**src/rtl/pipe_ctrl_if.sv**
```systemverilog
// pipe_ctrl_if: hazard inputs and pipeline-control outputs of pipe_ctrl.
// master = the controller, slave = the datapath it steers.
interface pipe_ctrl_if #(parameter int REG_BITS = 4);
  logic [REG_BITS-1:0] id_rs1, id_rs2, ex_rd;
  logic id_use_rs1, id_use_rs2, ex_load, ex_mdu, mdu_done, branch_taken, stop;
  logic pc_en, ifid_en, idex_en, exma_en, marw_en;
  logic ifid_flush, idex_flush, exma_bubble, halted;
  logic [15:0] stall_cnt;
  modport master (
    input  id_rs1, id_rs2, ex_rd, id_use_rs1, id_use_rs2, ex_load, ex_mdu,
           mdu_done, branch_taken, stop,
    output pc_en, ifid_en, idex_en, exma_en, marw_en, ifid_flush, idex_flush,
           exma_bubble, halted, stall_cnt
  );
  modport slave (
    output id_rs1, id_rs2, ex_rd, id_use_rs1, id_use_rs2, ex_load, ex_mdu,
           mdu_done, branch_taken, stop,
    input  pc_en, ifid_en, idex_en, exma_en, marw_en, ifid_flush, idex_flush,
           exma_bubble, halted, stall_cnt
  );
endinterface

```
**src/rtl/pipe_ctrl.sv**
```systemverilog
// pipe_ctrl: 5-stage pipeline stall/flush/drain controller.
// Define PIPE_CTRL_PERF_EN to build the saturating stall_cnt perf counter.
module pipe_ctrl #(
  parameter int REG_BITS     = 4,
  parameter int DRAIN_CYCLES = 4
) (
  input logic clk,
  input logic rst,
  pipe_ctrl_if.master bus
);
  localparam int CW = $clog2(DRAIN_CYCLES + 1);
  typedef enum logic [1:0] {RUN, MDU, DRAIN, HALT} state_e;
  state_e state_q, state_d;
  logic [CW-1:0] cnt_q, cnt_d;
  logic [REG_BITS-1:0] rs1, rs2, rd;
  logic hazard, mdu_wait;
  assign rs1 = bus.id_rs1;
  assign rs2 = bus.id_rs2;
  assign rd  = bus.ex_rd;
  assign hazard   = bus.ex_load & ((bus.id_use_rs1 & (rs1 == rd)) | (bus.id_use_rs2 & (rs2 == rd)));
  assign mdu_wait = bus.ex_mdu & ~bus.mdu_done;
  always_comb begin
    state_d         = state_q;
    cnt_d           = cnt_q;
    bus.pc_en       = 1'b1;
    bus.ifid_en     = 1'b1;
    bus.idex_en     = 1'b1;
    bus.exma_en     = 1'b1;
    bus.marw_en     = 1'b1;
    bus.ifid_flush  = 1'b0;
    bus.idex_flush  = 1'b0;
    bus.exma_bubble = 1'b0;
    bus.halted      = 1'b0;
    if (state_q == HALT) begin
      bus.pc_en   = 1'b0;
      bus.ifid_en = 1'b0;
      bus.idex_en = 1'b0;
      bus.exma_en = 1'b0;
      bus.marw_en = 1'b0;
      bus.halted  = 1'b1;
      state_d     = bus.stop ? HALT : RUN;
    end else begin
      if (mdu_wait) begin
        bus.pc_en       = 1'b0;
        bus.ifid_en     = 1'b0;
        bus.idex_en     = 1'b0;
        bus.exma_bubble = 1'b1;
      end else if (bus.branch_taken) begin
        bus.ifid_flush = 1'b1;
        bus.idex_flush = 1'b1;
      end else if (hazard) begin
        bus.pc_en      = 1'b0;
        bus.ifid_en    = 1'b0;
        bus.idex_flush = 1'b1;
      end
      // Draining keeps fetch shut while downstream stages still obey stalls.
      if (state_q == DRAIN) begin
        bus.pc_en      = 1'b0;
        bus.ifid_flush = 1'b1;
        if (!mdu_wait) begin
          cnt_d   = cnt_q - 1'b1;
          state_d = (cnt_q == CW'(1)) ? HALT : DRAIN;
        end
      end else if (mdu_wait) begin
        state_d = MDU;
      end else if (bus.stop) begin
        state_d = DRAIN;
        cnt_d   = CW'(DRAIN_CYCLES);
      end else begin
        state_d = RUN;
      end
    end
  end
  always_ff @(posedge clk or negedge rst) begin
    if (!rst) begin
      state_q <= RUN;
      cnt_q   <= '0;
    end else begin
      state_q <= state_d;
      cnt_q   <= cnt_d;
    end
  end
`ifdef PIPE_CTRL_PERF_EN
  logic [15:0] stall_q, stall_d;
  always_comb stall_d = (!bus.pc_en && state_q != HALT && stall_q != 16'hFFFF) ? stall_q + 16'd1 : stall_q;
  always_ff @(posedge clk or negedge rst) begin
    if (!rst) stall_q <= '0;
    else stall_q <= stall_d;
  end
  assign bus.stall_cnt = stall_q;
`else
  assign bus.stall_cnt = 16'h0000;
`endif
endmodule

```
**src/flat_wrapper.sv**
```systemverilog
// flat-port wrapper written by rule: the top's interface ports become plain ports
module pipe_ctrl_flat 
#(
  parameter int REG_BITS     = 4,
  parameter int DRAIN_CYCLES = 4
)
  (clk, rst, bus_id_rs1, bus_id_rs2, bus_ex_rd, bus_id_use_rs1, bus_id_use_rs2, bus_ex_load, bus_ex_mdu, bus_mdu_done, bus_branch_taken, bus_stop, bus_pc_en, bus_ifid_en, bus_idex_en, bus_exma_en, bus_marw_en, bus_ifid_flush, bus_idex_flush, bus_exma_bubble, bus_halted, bus_stall_cnt);
  pipe_ctrl_if #(.REG_BITS(REG_BITS)) bus_i ();
  input logic clk;
  input logic rst;
  input wire logic [$bits(bus_i.id_rs1)-1:0] bus_id_rs1;
  input wire logic [$bits(bus_i.id_rs2)-1:0] bus_id_rs2;
  input wire logic [$bits(bus_i.ex_rd)-1:0] bus_ex_rd;
  input wire logic [$bits(bus_i.id_use_rs1)-1:0] bus_id_use_rs1;
  input wire logic [$bits(bus_i.id_use_rs2)-1:0] bus_id_use_rs2;
  input wire logic [$bits(bus_i.ex_load)-1:0] bus_ex_load;
  input wire logic [$bits(bus_i.ex_mdu)-1:0] bus_ex_mdu;
  input wire logic [$bits(bus_i.mdu_done)-1:0] bus_mdu_done;
  input wire logic [$bits(bus_i.branch_taken)-1:0] bus_branch_taken;
  input wire logic [$bits(bus_i.stop)-1:0] bus_stop;
  output wire logic [$bits(bus_i.pc_en)-1:0] bus_pc_en;
  output wire logic [$bits(bus_i.ifid_en)-1:0] bus_ifid_en;
  output wire logic [$bits(bus_i.idex_en)-1:0] bus_idex_en;
  output wire logic [$bits(bus_i.exma_en)-1:0] bus_exma_en;
  output wire logic [$bits(bus_i.marw_en)-1:0] bus_marw_en;
  output wire logic [$bits(bus_i.ifid_flush)-1:0] bus_ifid_flush;
  output wire logic [$bits(bus_i.idex_flush)-1:0] bus_idex_flush;
  output wire logic [$bits(bus_i.exma_bubble)-1:0] bus_exma_bubble;
  output wire logic [$bits(bus_i.halted)-1:0] bus_halted;
  output wire logic [$bits(bus_i.stall_cnt)-1:0] bus_stall_cnt;
  assign bus_i.id_rs1 = bus_id_rs1;
  assign bus_i.id_rs2 = bus_id_rs2;
  assign bus_i.ex_rd = bus_ex_rd;
  assign bus_i.id_use_rs1 = bus_id_use_rs1;
  assign bus_i.id_use_rs2 = bus_id_use_rs2;
  assign bus_i.ex_load = bus_ex_load;
  assign bus_i.ex_mdu = bus_ex_mdu;
  assign bus_i.mdu_done = bus_mdu_done;
  assign bus_i.branch_taken = bus_branch_taken;
  assign bus_i.stop = bus_stop;
  assign bus_pc_en = bus_i.pc_en;
  assign bus_ifid_en = bus_i.ifid_en;
  assign bus_idex_en = bus_i.idex_en;
  assign bus_exma_en = bus_i.exma_en;
  assign bus_marw_en = bus_i.marw_en;
  assign bus_ifid_flush = bus_i.ifid_flush;
  assign bus_idex_flush = bus_i.idex_flush;
  assign bus_exma_bubble = bus_i.exma_bubble;
  assign bus_halted = bus_i.halted;
  assign bus_stall_cnt = bus_i.stall_cnt;
  pipe_ctrl #(.REG_BITS(REG_BITS), .DRAIN_CYCLES(DRAIN_CYCLES)) u_core (.clk(clk), .rst(rst), .bus(bus_i));
endmodule
```
**config.mk**
```make
export PLATFORM = asap7
export DESIGN_NAME = pipe_ctrl_flat
export DESIGN_NICKNAME = d
export VERILOG_FILES = /design/src/rtl/pipe_ctrl_if.sv /design/src/rtl/pipe_ctrl.sv /design/src/flat_wrapper.sv
export SDC_FILE = /design/constraint.sdc
export NUM_CORES = 1
export LEC_CHECK = 0
export ABC_AREA = 1
export BUFFER_PORTS_ARGS = -buffer_cell BUFx2_ASAP7_75t_R
export CAP_MARGIN = 30
export CORE_UTILIZATION = 40
export CORNER = TC
export CTS_CLUSTER_DIAMETER = 10
export DETAILED_ROUTE_END_ITERATION = 10
export GPL_TIMING_DRIVEN = 0
export HOLD_SLACK_MARGIN = 5.0
export PLACE_DENSITY = 0.83
export SYNTH_ARGS = -nofsm -noshare
export SYNTH_HDL_FRONTEND = slang
export SYNTH_SLANG_ARGS = --single-unit
```
**constraint.sdc**
```tcl
# times in ps, capacitances in fF
create_clock -name clk -period 210 [get_ports clk]
set_clock_uncertainty 20 [all_clocks]
set_input_delay 42 -clock clk [delete_from_list [all_inputs] [get_ports clk]]
set_output_delay 42 -clock clk [all_outputs]
set_load 2 [all_outputs]
```
Word-level counts from Yosys, hierarchy flattened
Index checks and enable logic that the tools add are counted.
{"block": "totals", "reg_bits": 5, "latchBits": 0, "ram_bits": 0, "romBits": 0, "input_bits": 21, "out_inout_bits": 25, "memories": 0}
{"block": "op_classes", "n_addsub": 1, "n_mul": 0, "div": 0, "magnitude_cmp": 0, "eq_ne": 6, "shifts": 0, "n_mux": 31, "bitwise": 8, "reduce_logical": 2}
{"cell": "two-way mux 1 bit", "count": 21}
{"cell": "two-way mux 2 bit", "count": 6}
{"cell": "two-way mux 3 bit", "count": 4}
{"cell": "== test 4 bit", "count": 2}
{"cell": "AND 1 bit", "count": 4}
{"cell": "== test 2 bit, second input constant", "count": 2}
{"cell": "== test 3 x 1 -> 1 bit, second input constant", "count": 1}
{"cell": "inequality test 3 bit, second input constant", "count": 1}
{"cell": "inverter 1 bit", "count": 3}
{"cell": "AND reduction 3 bit", "count": 1}
{"cell": "subtractor 3 x 1 -> 3 bit, second input constant", "count": 1}
{"cell": "nonzero test 2 bit", "count": 1}
{"cell": "OR 1 bit", "count": 1}

Longest topological paths before layout
Gate-level depths: netlist of run 1.
{"block": "depth", "word_depth": 9, "mapped_depth": 6, "ltp_nobuf": 6}

Worst setup path after synthesis of run 1
Ideal clock, no wire load.
{"block": "synth_path", "path_type": "register -> output", "start": "register u_core.state_q[1]", "end": "output bus_idex_flush", "t_arrival_ps": 171.9, "setup_slack_ps": -23.9, "path_stages_with_launch": 6, "n_path_buf": 0, "cell_sequence": "DFFASRHQNx1 NOR2x2 INVx5 AND2x4 INVx1 AOI21x1"}
{"block": "synth_via", "elab_chain_len": 2}
{"item": "start: declaration", "line_no": "pipe_ctrl.sv:13", "rtl": "state_e state_q, state_d;"}
{"item": "start signal: assignment", "line_no": "pipe_ctrl.sv:79", "rtl": "state_q <= state_d;"}
{"item": "== test 2 bit", "line_no": "pipe_ctrl.sv:34", "rtl": "if (state_q == HALT) begin"}
{"item": "two-way mux 1 bit", "line_no": "pipe_ctrl.sv:34"}
{"item": "end: declaration", "line_no": "flat_wrapper.sv:27", "rtl": "output wire logic [$bits(bus_i.idex_flush)-1:0] bus_idex_flush;"}
Every way passes these cells.

Final worst setup path of run 1
{"block": "layout_path", "start": "register u_core.state_q[1]", "end": "output bus_ifid_en"}
{"block": "layout_via", "elab_chain_len": 2}
{"item": "== test 2 bit", "line_no": "pipe_ctrl.sv:34"}
{"item": "two-way mux 1 bit", "line_no": "pipe_ctrl.sv:34"}
{"item": "end: declaration", "line_no": "flat_wrapper.sv:22", "rtl": "output wire logic [$bits(bus_i.ifid_en)-1:0] bus_ifid_en;"}
Every way passes these cells.

==> metrics.md, run 1 <==
| Metric | Value |
|---|---|
| Gpl congestion | 0.5098 |
| Vias in the first global route | 905 |
| Max-cap violations | 0 |
| Area Growth Syn to Fin | 56.09% |
| CTS buffer count | 3 |
| Post-DP HPWL | 186.6 µm |
| Vias post-DR | 857 |
| Worst-margin pin slew | 54.74 ps |
| Global route total overflow | 0 |
| Max Fclk | 3708 MHz |
| Synth Register Bits | 5 |
| Post-placement cell area | 13.94 µm² |
| Clk slew on worst S/H paths | 13 ps |
| PD cells | 19840 nW/µm² |
| Clock root buffer | BUFx2 |
| Setup WS post-layout | -59.72 ps |
| WL per Instance | 1.183 µm |
| Clk sinks | 5 |
| RSZ-0062 raised after global routing | true |
| CP required | 148 ps |
| Total global-route track usage | 0.06062 |
| Sw Ratio | 0.3941 |
| Die Height | 6.982 µm |
| Worst VDD drop | 0.009657 V |
| Synth cell types | 25 |
| Residual DRC count | 0 |
| Yosys warnings | 1 |
| Pin count of the biggest net entering global routing | 6 |
| WL final | 220 µm |
| Cell family with the largest share of critical-path delay | flip-flops |
| CTS Buffer Depth | 2 |
| Sequential power share | 0.194 |
| Clock Power Share | 0.100 |
| Die X-Extent | 6.982 µm |
| Period utilization | 1.284 |
| Slowest stage cell on the critical path | DFFASRHQNx1 |
| CP endpoint kind | primary output |
| Post-DRT Antenna Nets | 0 |
| Comb power frac | 0.706 |
| Pwr Total | 307.4 µW |
| Cell Area, Synth | 9.929 µm² |
| Initial DRT Pass Iterations | 2 |
| CP Launch Type | register |
| Ant. Diodes | 0 |
| Clock Latency Late Sink | 36 ps |
| Crit path kind | register to primary output |
| Share of layout cells above drive strength 1 | 0.5667 |
| Final net count | 172 |
| Slew Limit Fails | 0 |
| Sw power | 121.1 µW |
| Leakage | 12.59 nW |
| Placed cell count | 172 |
| Core area | 23.88 µm² |
| Htree depth | 1 |
| Worst slew margin | 0.8289 |
| Filler-free cell count of the finished design | 186 |
| HP Class | input pin to async pin |
| CTS tree | done |
| CP max FO | 4 |
| Final hold violations | 0 |
| DRT iter0 DRCs | 1 |
| Initial Utilization | 0.4158 |
| IO Port Bufs | 29 |
| Status | complete, but fails checks |
| Row Count | 18 |
| Crit path buf inv count | 3 |
| Critical Path AT | 208 ps |
| Seq/Total Area, Yosys | 0.1909 |
| Final Util | 0.6490 |
| Worst path depth | 6 |
| Tmin final | 269.7 ps |
| Vias/cell | 4.608 |
| IO Count | 46 |
| Synthesized instance count | 88 |
| Final setup viols | 13 |
| Reg2reg path depth | 7 |
| Internal power | 186.3 µW |
| Die ar. | 48.75 µm² |
| Worst-path cell chain | NOR2x2 > INVx5 > AND2x4 > INVx3 > AOI21x1 > BUFx3 |
| Post-Layout Inst Area | 15.50 µm² |
| Critical Path Max Stage Delay | 75 ps |
| Average cell area after synthesis | 0.1128 µm² |
| First-pass GRT wire length | 373 µm |
| Violated checks | negative setup slack |
[cell usage in the layout, fill, tap and decap left out]
cell type	instances
XNOR2x2	5
AO21x1	3
AND3x1	1
INVx5	1
NOR2x2	1
OR3x1	1
AO21x2	1
BUFx2	43
OA21x2	3
BUFx3	12
OAI21x1	4
NOR2x1	8
AND2x2	3
AND2x4	2
TIELOx1	16
TIEHIx1	5
AND4x1	2
INVx3	1
NAND3x1	1
AOI21x1	4
INVx2	1
DFFASRHQNx1	5
NOR3x1	2
NAND2x1	5
BUFx6f	4
NAND2x2	1
BUFx4f	1
XOR2x2	5
OA211x2	1
INVx1	8
[Yosys cell counts (all sizes together)]
master	number	area [µm²]
TIEHI	1	0.04374
NAND3	1	0.1604
OA21	3	0.3062
XOR2	5	0.8019
XNOR2	5	0.8019
TIELO	1	0.04374
OAI21	4	0.4666
INV	11	0.5395
AND4	2	0.2041
NOR2	9	0.8456
OA211	1	0.1166
AND3	1	0.08748
DFFASRHQN	5	1.895
NOR3	2	0.3208
AO21	4	0.3645
NAND2	6	0.5832
AOI21	4	0.4666
OR3	1	0.08748
AND2	5	0.5540
BUF	17	1.239
[layer usage]
metal	vias to the layer above	global-route usage	wire, µm
M7	-	0	0
M1	362	-	-
M5	0	0.02957	17
M3	63	0.1285	113
M4	28	0.04422	29
M2	404	0.09495	61
M6	0	0	0
[worst paths after layout]
| check | from | to | slack (ps) |
|---|---|---|---|
| max in group asynchronous | rst | u_core.state_q[1]$_DFFE_PN0P_ | 144 |
| hold / removal | rst | u_core.cnt_q[0]$_DFFE_PN0P_ | 9 |
| hold reg to reg | u_core.cnt_q[2]$_DFFE_PN0P_ | u_core.cnt_q[2]$_DFFE_PN0P_ | 63 |
| setup / recovery | u_core.state_q[1]$_DFFE_PN0P_ | bus_ifid_en | -60 |
| min in group clk | bus_ex_mdu | u_core.state_q[1]$_DFFE_PN0P_ | 31 |
| setup reg to reg | u_core.state_q[1]$_DFFE_PN0P_ | u_core.cnt_q[0]$_DFFE_PN0P_ | -52 |
[sequential cells by signal (all words and copies together) (netlist names)]
name,count
u_core.state_q,2
u_core.cnt_q,3
[kinds of logic (layout without fill, tap and decap cells)]
group                     Yosys count  after routing  synth area share
DFF                                 5              5            0.1909
buffers and inverters              28             71            0.1791
AOI/OAI and AO/OA                  16             16            0.1733
and+or+nand+nor                    27             27            0.2863
other                               2             21          0.008811
xor gates and xnor gates           10             10            0.1615
[worst reg2reg max path, stage by stage, from the launching register on]
cell         delay [ps]
DFFASRHQNx1          75
INVx1                20
BUFx3                21
BUFx3                17
AO21x1               31
NAND2x2              25
AND2x4               22
AO21x2               15
[area by class of cell]
type | instances | area (µm²)
fillers | 123 | 8.384
tie cells | 21 | 0.9185
clock buffers | 4 | 0.2916
multi-input cells | 53 | 6.167
repair buffers | 39 | 3.339
inverters | 11 | 0.5832
well taps | 36 | 1.050
plain buffers | 17 | 1.254
flip-flops and latches | 5 | 1.895
[power by group through the flow]
stage / registers, mW / logic [mW] / clock network (mW)
6_report: 0.0596 / 0.217 / 0.0308
2_1_floorplan: 0.0579 / 0.129 / 0
3_3_place_gp: 0.0600 / 0.163 / 0
4_1_cts: 0.0596 / 0.215 / 0.0312
3_5_place_dp: 0.0598 / 0.166 / 0
5_1_grt: 0.0609 / 0.225 / 0.0329
[through the flow]
step	TNS (ps)	hold WS, ps	setup WS [ps]
floorplan	-77.62	0.8373	-18.95
global placement	-199.9	17.62	-46.09
detailed placement	-219.4	18.25	-46.86
CTS	-586.5	9.015	-59.90
global route	-700.9	9.145	-67.98
finish	-607.9	9.224	-59.72
[timing repair]
| action | in CTS | in global routing |
|---|---|---|
| resized for setup | 16 | 0 |
| pin swaps | 1 | 1 |
| setup buffers | 8 | 0 |
| hold buffers | 2 | 0 |
| endpoints found under the hold margin | 5 | 0 |
| setup endpoints to repair | 12 | 13 |
No activity file was read; power rests on OpenSTA's default activity.
==> inputs of run 2 (changes only) <==
Settings changed: CORE_ASPECT_RATIO set to 1.25.
==> metrics.md, run 2 (same netlist as run 1, synthesis figures left out) <==
| Metric | Value |
|---|---|
| Area Growth Syn to Fin | 56.39% |
| First-pass GRT wire length | 359 µm (-3.8%) |
| Die Height | 7.570 µm (+8.4%) |
| Final hold violations | 0 (unchanged) |
| DRT iter0 DRCs | 7 (+6) |
| Routed wl M3 | 103 µm (-8.8%) |
| Vias in the first global route | 854 (-5.6%) |
| Setup WS pre-CTS | -48.82 ps (-1.962 ps) |
| Period utilization | 1.290 (+0.005711) |
| FILL cells | 122 (-0.81%) |
| Max-cap violations | 0 (unchanged) |
| WL final | 214 µm (-2.7%) |
| CTS Buffer Depth | 2 (unchanged) |
| Initial Utilization | 0.4152 (-0.0005042) |
| Violated checks | negative setup slack |
| Biggest regs | u_core.cnt_q (3), u_core.state_q (2) |
| Clock Latency Late Sink | 36 ps (about the same) |
| Crit path kind | register to primary output |
| Critical Path AT | 209 ps (about the same) |
| Row Count | 20 (+2) |
| CP Launch Type | register |
| Clock root buffer | BUFx2 |
| Worst slew margin | 0.8270 (-0.001967) |
| Status | complete, but fails checks |
| CP required | 148 ps (about the same) |
| Final Util | 0.6494 (about the same) |
| Global route total overflow | 0 (unchanged) |
| Clk slew on worst S/H paths | 13 ps (about the same) |
| Worst VDD drop | 0.01030 V (+6.7%) |
| Final setup viols | 12 (-1) |
| Ant. Diodes | 0 (unchanged) |
| Slew Limit Fails | 0 (unchanged) |
| Most flop-heavy register | u_core.cnt_q |
| CTS buffer count | 3 (unchanged) |
| WL per Instance | 1.126 µm (-4.8%) |
| Die X-Extent | 6.456 µm (-7.5%) |
| Routed M4 length | 28 µm (-3.4%) |
| IO Port Bufs | 29 (unchanged) |
| CP max FO | 4 (unchanged) |
| Commonest non-fill, non-tap cell in the layout | BUFx2 |
| Die ar. | 48.87 µm² (+0.25%) |
| Post-DP HPWL | 180.2 µm (-3.4%) |
| Vias/cell | 4.516 (-2.0%) |
| Total global-route track usage | 0.05757 (-0.003051) |
| Vias post-DR | 858 (+0.12%) |
| Clk sinks | 5 (unchanged) |
| Worst-margin pin slew | 55.37 ps (+0.6294 ps) |
| Worst r2r src | u_core.state_q[1]$_DFFE_PN0P_ |
| CP endpoint kind | primary output |
| CTS tree | done |
| RSZ-0062 raised after global routing | true |
| PD cells | 19490 nW/µm² (-1.7%) |
| Commonest non-fill, non-tap cells in the layout | BUFx2 (44), TIELOx1 (16), BUFx3 (12) |
| Gpl congestion | 0.4825 (-5.4%) |
| Initial DRT Pass Iterations | 2 (unchanged) |
| IO Count | 46 (unchanged) |
| Share of layout cells above drive strength 1 | 0.5733 (+0.006667) |
| Leakage | 12.38 nW (-1.7%) |
| Core area | 23.91 µm² (+0.12%) |
| Final net count | 172 (unchanged) |
| Tmin final | 270.9 ps (+1.199 ps) |
| M2 Wirelength | 63 µm (+3.3%) |
| HP Class | input pin to async pin |
| Max reg flops | 3 (unchanged) |
| Pin count of the biggest net entering global routing | 6 (unchanged) |
| Htree depth | 1 (unchanged) |
| Post-DRT Antenna Nets | 0 (unchanged) |
| Residual DRC count | 0 (unchanged) |
| Setup crit start | u_core.state_q[1]$_DFFE_PN0P_ |
| Max Fclk | 3691 MHz (-0.44%) |
| Setup WS post-layout | -60.92 ps (-1.199 ps) |
run 2: changes by cell type in the layout (fill, tap and decap cells not counted):
| cell | before | now |
|---|---|---|
| BUFx2 | 43 | 44 |
| AO21x2 | 1 | 2 |
| BUFx4f | 1 | 2 |
| BUFx6f | 4 | 2 |
| AO21x1 | 3 | 2 |
run 2: power by group:
group / switching [mW] / internal [mW] / leakage [nW]
registers: 0.0152 / 0.0443 / 0.865
clock network: 0.0122 / 0.0191 / 0.273
logic: 0.0934 / 0.118 / 11.2
total: 0.121 / 0.182 / 12.4
run 2: cell type report:
class | count | area, µm² | area share
tap | 40 | 1.166 | 0.07512
clock buffer | 4 | 0.2916 | 0.01878
multi-input combinational | 53 | 6.182 | 0.3981
tie | 21 | 0.9185 | 0.05915
buffer | 17 | 1.239 | 0.07981
sequential | 5 | 1.895 | 0.1221
timing repair buffer | 39 | 3.251 | 0.2094
inverter | 11 | 0.5832 | 0.03756
run 2: metal layers:
metal,track usage,vias up,share of wire
M1,-,362,-
M2,0.08985,409,0.29
M3,0.1201,59,0.48
M4,0.04284,28,0.13
M5,0.03077,0,0.084
M6,0,0,0
M7,0,-,0
run 2: path summary, 6_finish.rpt:
check	slack, ps	depth (start not counted)	endpoint
min reg2reg	62	2	u_core.cnt_q[2]$_DFFE_PN0P_
min in group clk	30	3	u_core.state_q[1]$_DFFE_PN0P_
max in group asynchronous	146	3	u_core.cnt_q[2]$_DFFE_PN0P_
min	9	3	u_core.state_q[1]$_DFFE_PN0P_
max reg2reg	-52	8	u_core.cnt_q[0]$_DFFE_PN0P_
max	-61	6	bus_ifid_en
run 2: through the flow:
stage | hold slack [ps] | cell area [µm²] | instances | total power [mW] | setup TNS (ps)
3_3_place_gp | 17.56 | 14.06 | 176 | 0.2232 | -197.7
5_1_grt | 8.588 | 15.53 | 190 | 0.3129 | -677.4
4_1_cts | 8.964 | 15.43 | 189 | 0.2977 | -578.5
6_report | 9.067 | 15.53 | 190 | 0.3027 | -600.1
2_1_floorplan | 0.8373 | 10.77 | 107 | 0.1869 | -77.62
3_5_place_dp | 17.80 | 14.06 | 176 | 0.2259 | -227.2
run 2: what timing repair did:
item / 4_1_cts / 5_1_grt
hold endpoints to repair: 5 / 0
setup endpoints to repair: 12 / 13
hold buffers: 2 / 0
pin swaps: 1 / 0
setup buffers: 7 / 1
resized for setup: 14 / 1
run 2: critical path, stage by stage, from the launching register on:
cell and delay [ps]:
DFFASRHQNx1 76, NOR2x2 24, INVx5 10, AND2x4 20, INVx3 8, AOI21x1 12, BUFx3 21
==> inputs of run 3 (changes only) <==
Settings changed: BUFFER_PORTS_ARGS -buffer_cell BUFx2_ASAP7_75t_R to unset, DONT_BUFFER_PORTS set to 1, PLACE_DENSITY 0.83 to 0.66, RECOVER_POWER set to 50.
==> metrics.md, run 3 (same netlist as run 1, synthesis figures left out) <==
| Metric | Value |
|---|---|
| Status | complete, but fails checks |
| Violated checks | negative setup slack |
| Pin count of the biggest net entering global routing | 6 (unchanged) |
| Area Growth Syn to Fin | 29.52% |
| Most flop-heavy register | u_core.cnt_q |
| CP Launch Type | register |
| Htree depth | 1 (unchanged) |
| Routed wl M3 | 94 µm (-8.7%) |
| Ant. Diodes | 0 (unchanged) |
| Final hold violations | 0 (unchanged) |
| Crit path kind | register to primary output |
| Row Count | 20 (unchanged) |
| Routed M4 length | 22 µm (-21%) |
| Residual DRC count | 0 (unchanged) |
| Initial DRT Pass Iterations | 2 (unchanged) |
| CP required | 148 ps (about the same) |
| CP max FO | 4 (unchanged) |
| Critical Path Max Stage Delay | 71 ps (-4 ps) |
| Gpl congestion | 0.4789 (-0.75%) |
| Worst-path cell chain | NOR2x2 > INVx5 > AND2x4 > INVx4 > AOI21x1 |
| Clock root buffer | BUFx2 |
| Clk slew on worst S/H paths | 12 ps (about the same) |
| Clk sinks | 5 (unchanged) |
| CP endpoint kind | primary output |
| Cell family with the largest share of critical-path delay | flip-flops |
| Vias/cell | 4.599 (+1.8%) |
| Pwr Total | 245.6 µW (-19%) |
| Setup WS pre-CTS | -29.71 ps (+19.11 ps) |
| Final setup viols | 12 (unchanged) |
| Post-DP HPWL | 167.7 µm (-6.9%) |
| Slowest stage cell on the critical path | DFFASRHQNx1 |
| Period utilization | 1.287 (-0.003340) |
| Commonest non-fill, non-tap cell in the layout | BUFx2 |
| CTS buffer count | 3 (unchanged) |
| Setup WS post-layout | -60.22 ps (+0.7013 ps) |
| Total negative slack | -367.2 ps (+233.0 ps) |
| Slew Limit Fails | 0 (unchanged) |
| Initial Utilization | 0.4152 (unchanged) |
| Die X-Extent | 6.456 µm (unchanged) |
| Comb power frac | 0.640 (-0.060) |
| Hold WS | 9.665 ps (+0.5983 ps) |
| Max Fclk | 3701 MHz (+0.26%) |
| Total global-route track usage | 0.04934 (-0.008230) |
| Internal power | 140.0 µW (-23%) |
| Share of layout cells above drive strength 1 | 0.4615 (-0.1118) |
| Tmin final | 270.2 ps (-0.7013 ps) |
| Sequential power share | 0.235 (+0.038) |
| Leakage | 9.310 nW (-25%) |
| Final net count | 139 (-19%) |
| Max-cap violations | 0 (unchanged) |
| Post-DRT Antenna Nets | 0 (unchanged) |
| Sw power | 105.7 µW (-13%) |
| Vias post-DR | 722 (-16%) |
| Worst VDD drop | 0.007245 V (-30%) |
| Crit path buf inv count | 2 (-1) |
| Final Util | 0.5378 (-0.1116) |
| Worst-margin pin slew | 49.94 ps (-5.425 ps) |
| Max reg flops | 3 (unchanged) |
| WL final | 183 µm (-14%) |
| First-pass GRT wire length | 306 µm (-15%) |
| Core area | 23.91 µm² (unchanged) |
| Vias in the first global route | 785 (-8.1%) |
| Clock Power Share | 0.125 (+0.022) |
| CTS tree | done |
| Max layer used | M5 |
| M2 Wirelength | 40 µm (-37%) |
| Die Height | 7.570 µm (unchanged) |
| Global route total overflow | 0 (unchanged) |
| RSZ-0062 raised after global routing | true |
| Die ar. | 48.87 µm² (unchanged) |
| Biggest regs | u_core.cnt_q (3), u_core.state_q (2) |
| IO Port Bufs | 0 (-100%) |
| DRT iter0 DRCs | 3 (-4) |
| Worst slew margin | 0.8439 (+0.01695) |
| Sw Ratio | 0.4302 (+0.03094) |
| PD cells | 19100 nW/µm² (-2.0%) |
| Clock Latency Late Sink | 35 ps (about the same) |
| HP Class | input pin to async pin |
| Critical Path AT | 208 ps (about the same) |
| Commonest non-fill, non-tap cells in the layout | BUFx2 (24), TIELOx1 (16), NOR2x1 (8) |
| CTS Buffer Depth | 2 (unchanged) |
| IO Count | 46 (unchanged) |
| WL per Instance | 1.166 µm (+3.5%) |
[run 3: changes by cell type in the layout (fill, tap and decap cells not counted)]
cell	delta
AND2x2	-1
INVx4	+1
BUFx3	-9
BUFx2	-20
BUFx4f	-2
INVx1	-1
BUFx6f	-2
AND2x4	+1
[run 3: worst min-delay path, delay by kind of cell]
kind / cells / cell delay, ps
buf+inv: 3 / 51
[run 3: final cells by class]
type                            count  area [µm²]
Timing Repair Buffer                6      0.4811
Tap cell                           40       1.166
Inverter                           11      0.6269
Tie cell                           21      0.9185
Clock buffer                        4      0.2916
Buffer                             17       1.239
Multi-Input combinational cell     53       6.240
Sequential cell                     5       1.895
Fill cell                         137       11.05
[run 3: per-layer routing]
layer / GRT usage / vias up
M7: 0 / -
M6: 0 / 0
M5: 0.03504 / 0
M4: 0.02828 / 37
M3: 0.1143 / 59
M2: 0.06299 / 330
M1: - / 296
[run 3: path summary, 6_finish.rpt]
kind | start | endpoint | slack, ps | cells past startpoint
min | rst | u_core.cnt_q[2]$_DFFE_PN0P_ | 10 | 3
min reg2reg | u_core.cnt_q[2]$_DFFE_PN0P_ | u_core.cnt_q[2]$_DFFE_PN0P_ | 62 | 2
max reg2reg | u_core.state_q[1]$_DFFE_PN0P_ | u_core.cnt_q[0]$_DFFE_PN0P_ | -27 | 6
min in group clk | bus_stop | u_core.state_q[1]$_DFFE_PN0P_ | 12 | 2
max | u_core.state_q[1]$_DFFE_PN0P_ | bus_ifid_en | -60 | 5
max in group asynchronous | rst | u_core.cnt_q[0]$_DFFE_PN0P_ | 145 | 3
[run 3: power by group through the flow]
stage / Clock, mW / Sequential [mW] / Combinational (mW)
2_1_floorplan: 0 / 0.0579 / 0.129
3_3_place_gp: 0 / 0.0602 / 0.136
3_5_place_dp: 0 / 0.0597 / 0.138
4_1_cts: 0.0312 / 0.0576 / 0.157
5_1_grt: 0.0328 / 0.0590 / 0.164
6_report: 0.0307 / 0.0578 / 0.157
[run 3: per-stage QoR]
| stage | cells | area [µm²] |
|---|---|---|
| 2_1_floorplan | 107 | 10.77 |
| 3_3_place_gp | 147 | 11.94 |
| 3_5_place_dp | 147 | 11.94 |
| 4_1_cts | 157 | 12.85 |
| 5_1_grt | 157 | 12.86 |
| 6_report | 157 | 12.86 |
[run 3: timing repair]
item | 4_1_cts | 5_1_grt
hold buffers | 3 | 0
pin swaps | 4 | 2
setup buffers | 3 | 0
endpoints found under the setup margin | 11 | 12
gates resized for setup | 6 | 1
endpoints found under the hold margin | 5 | 0
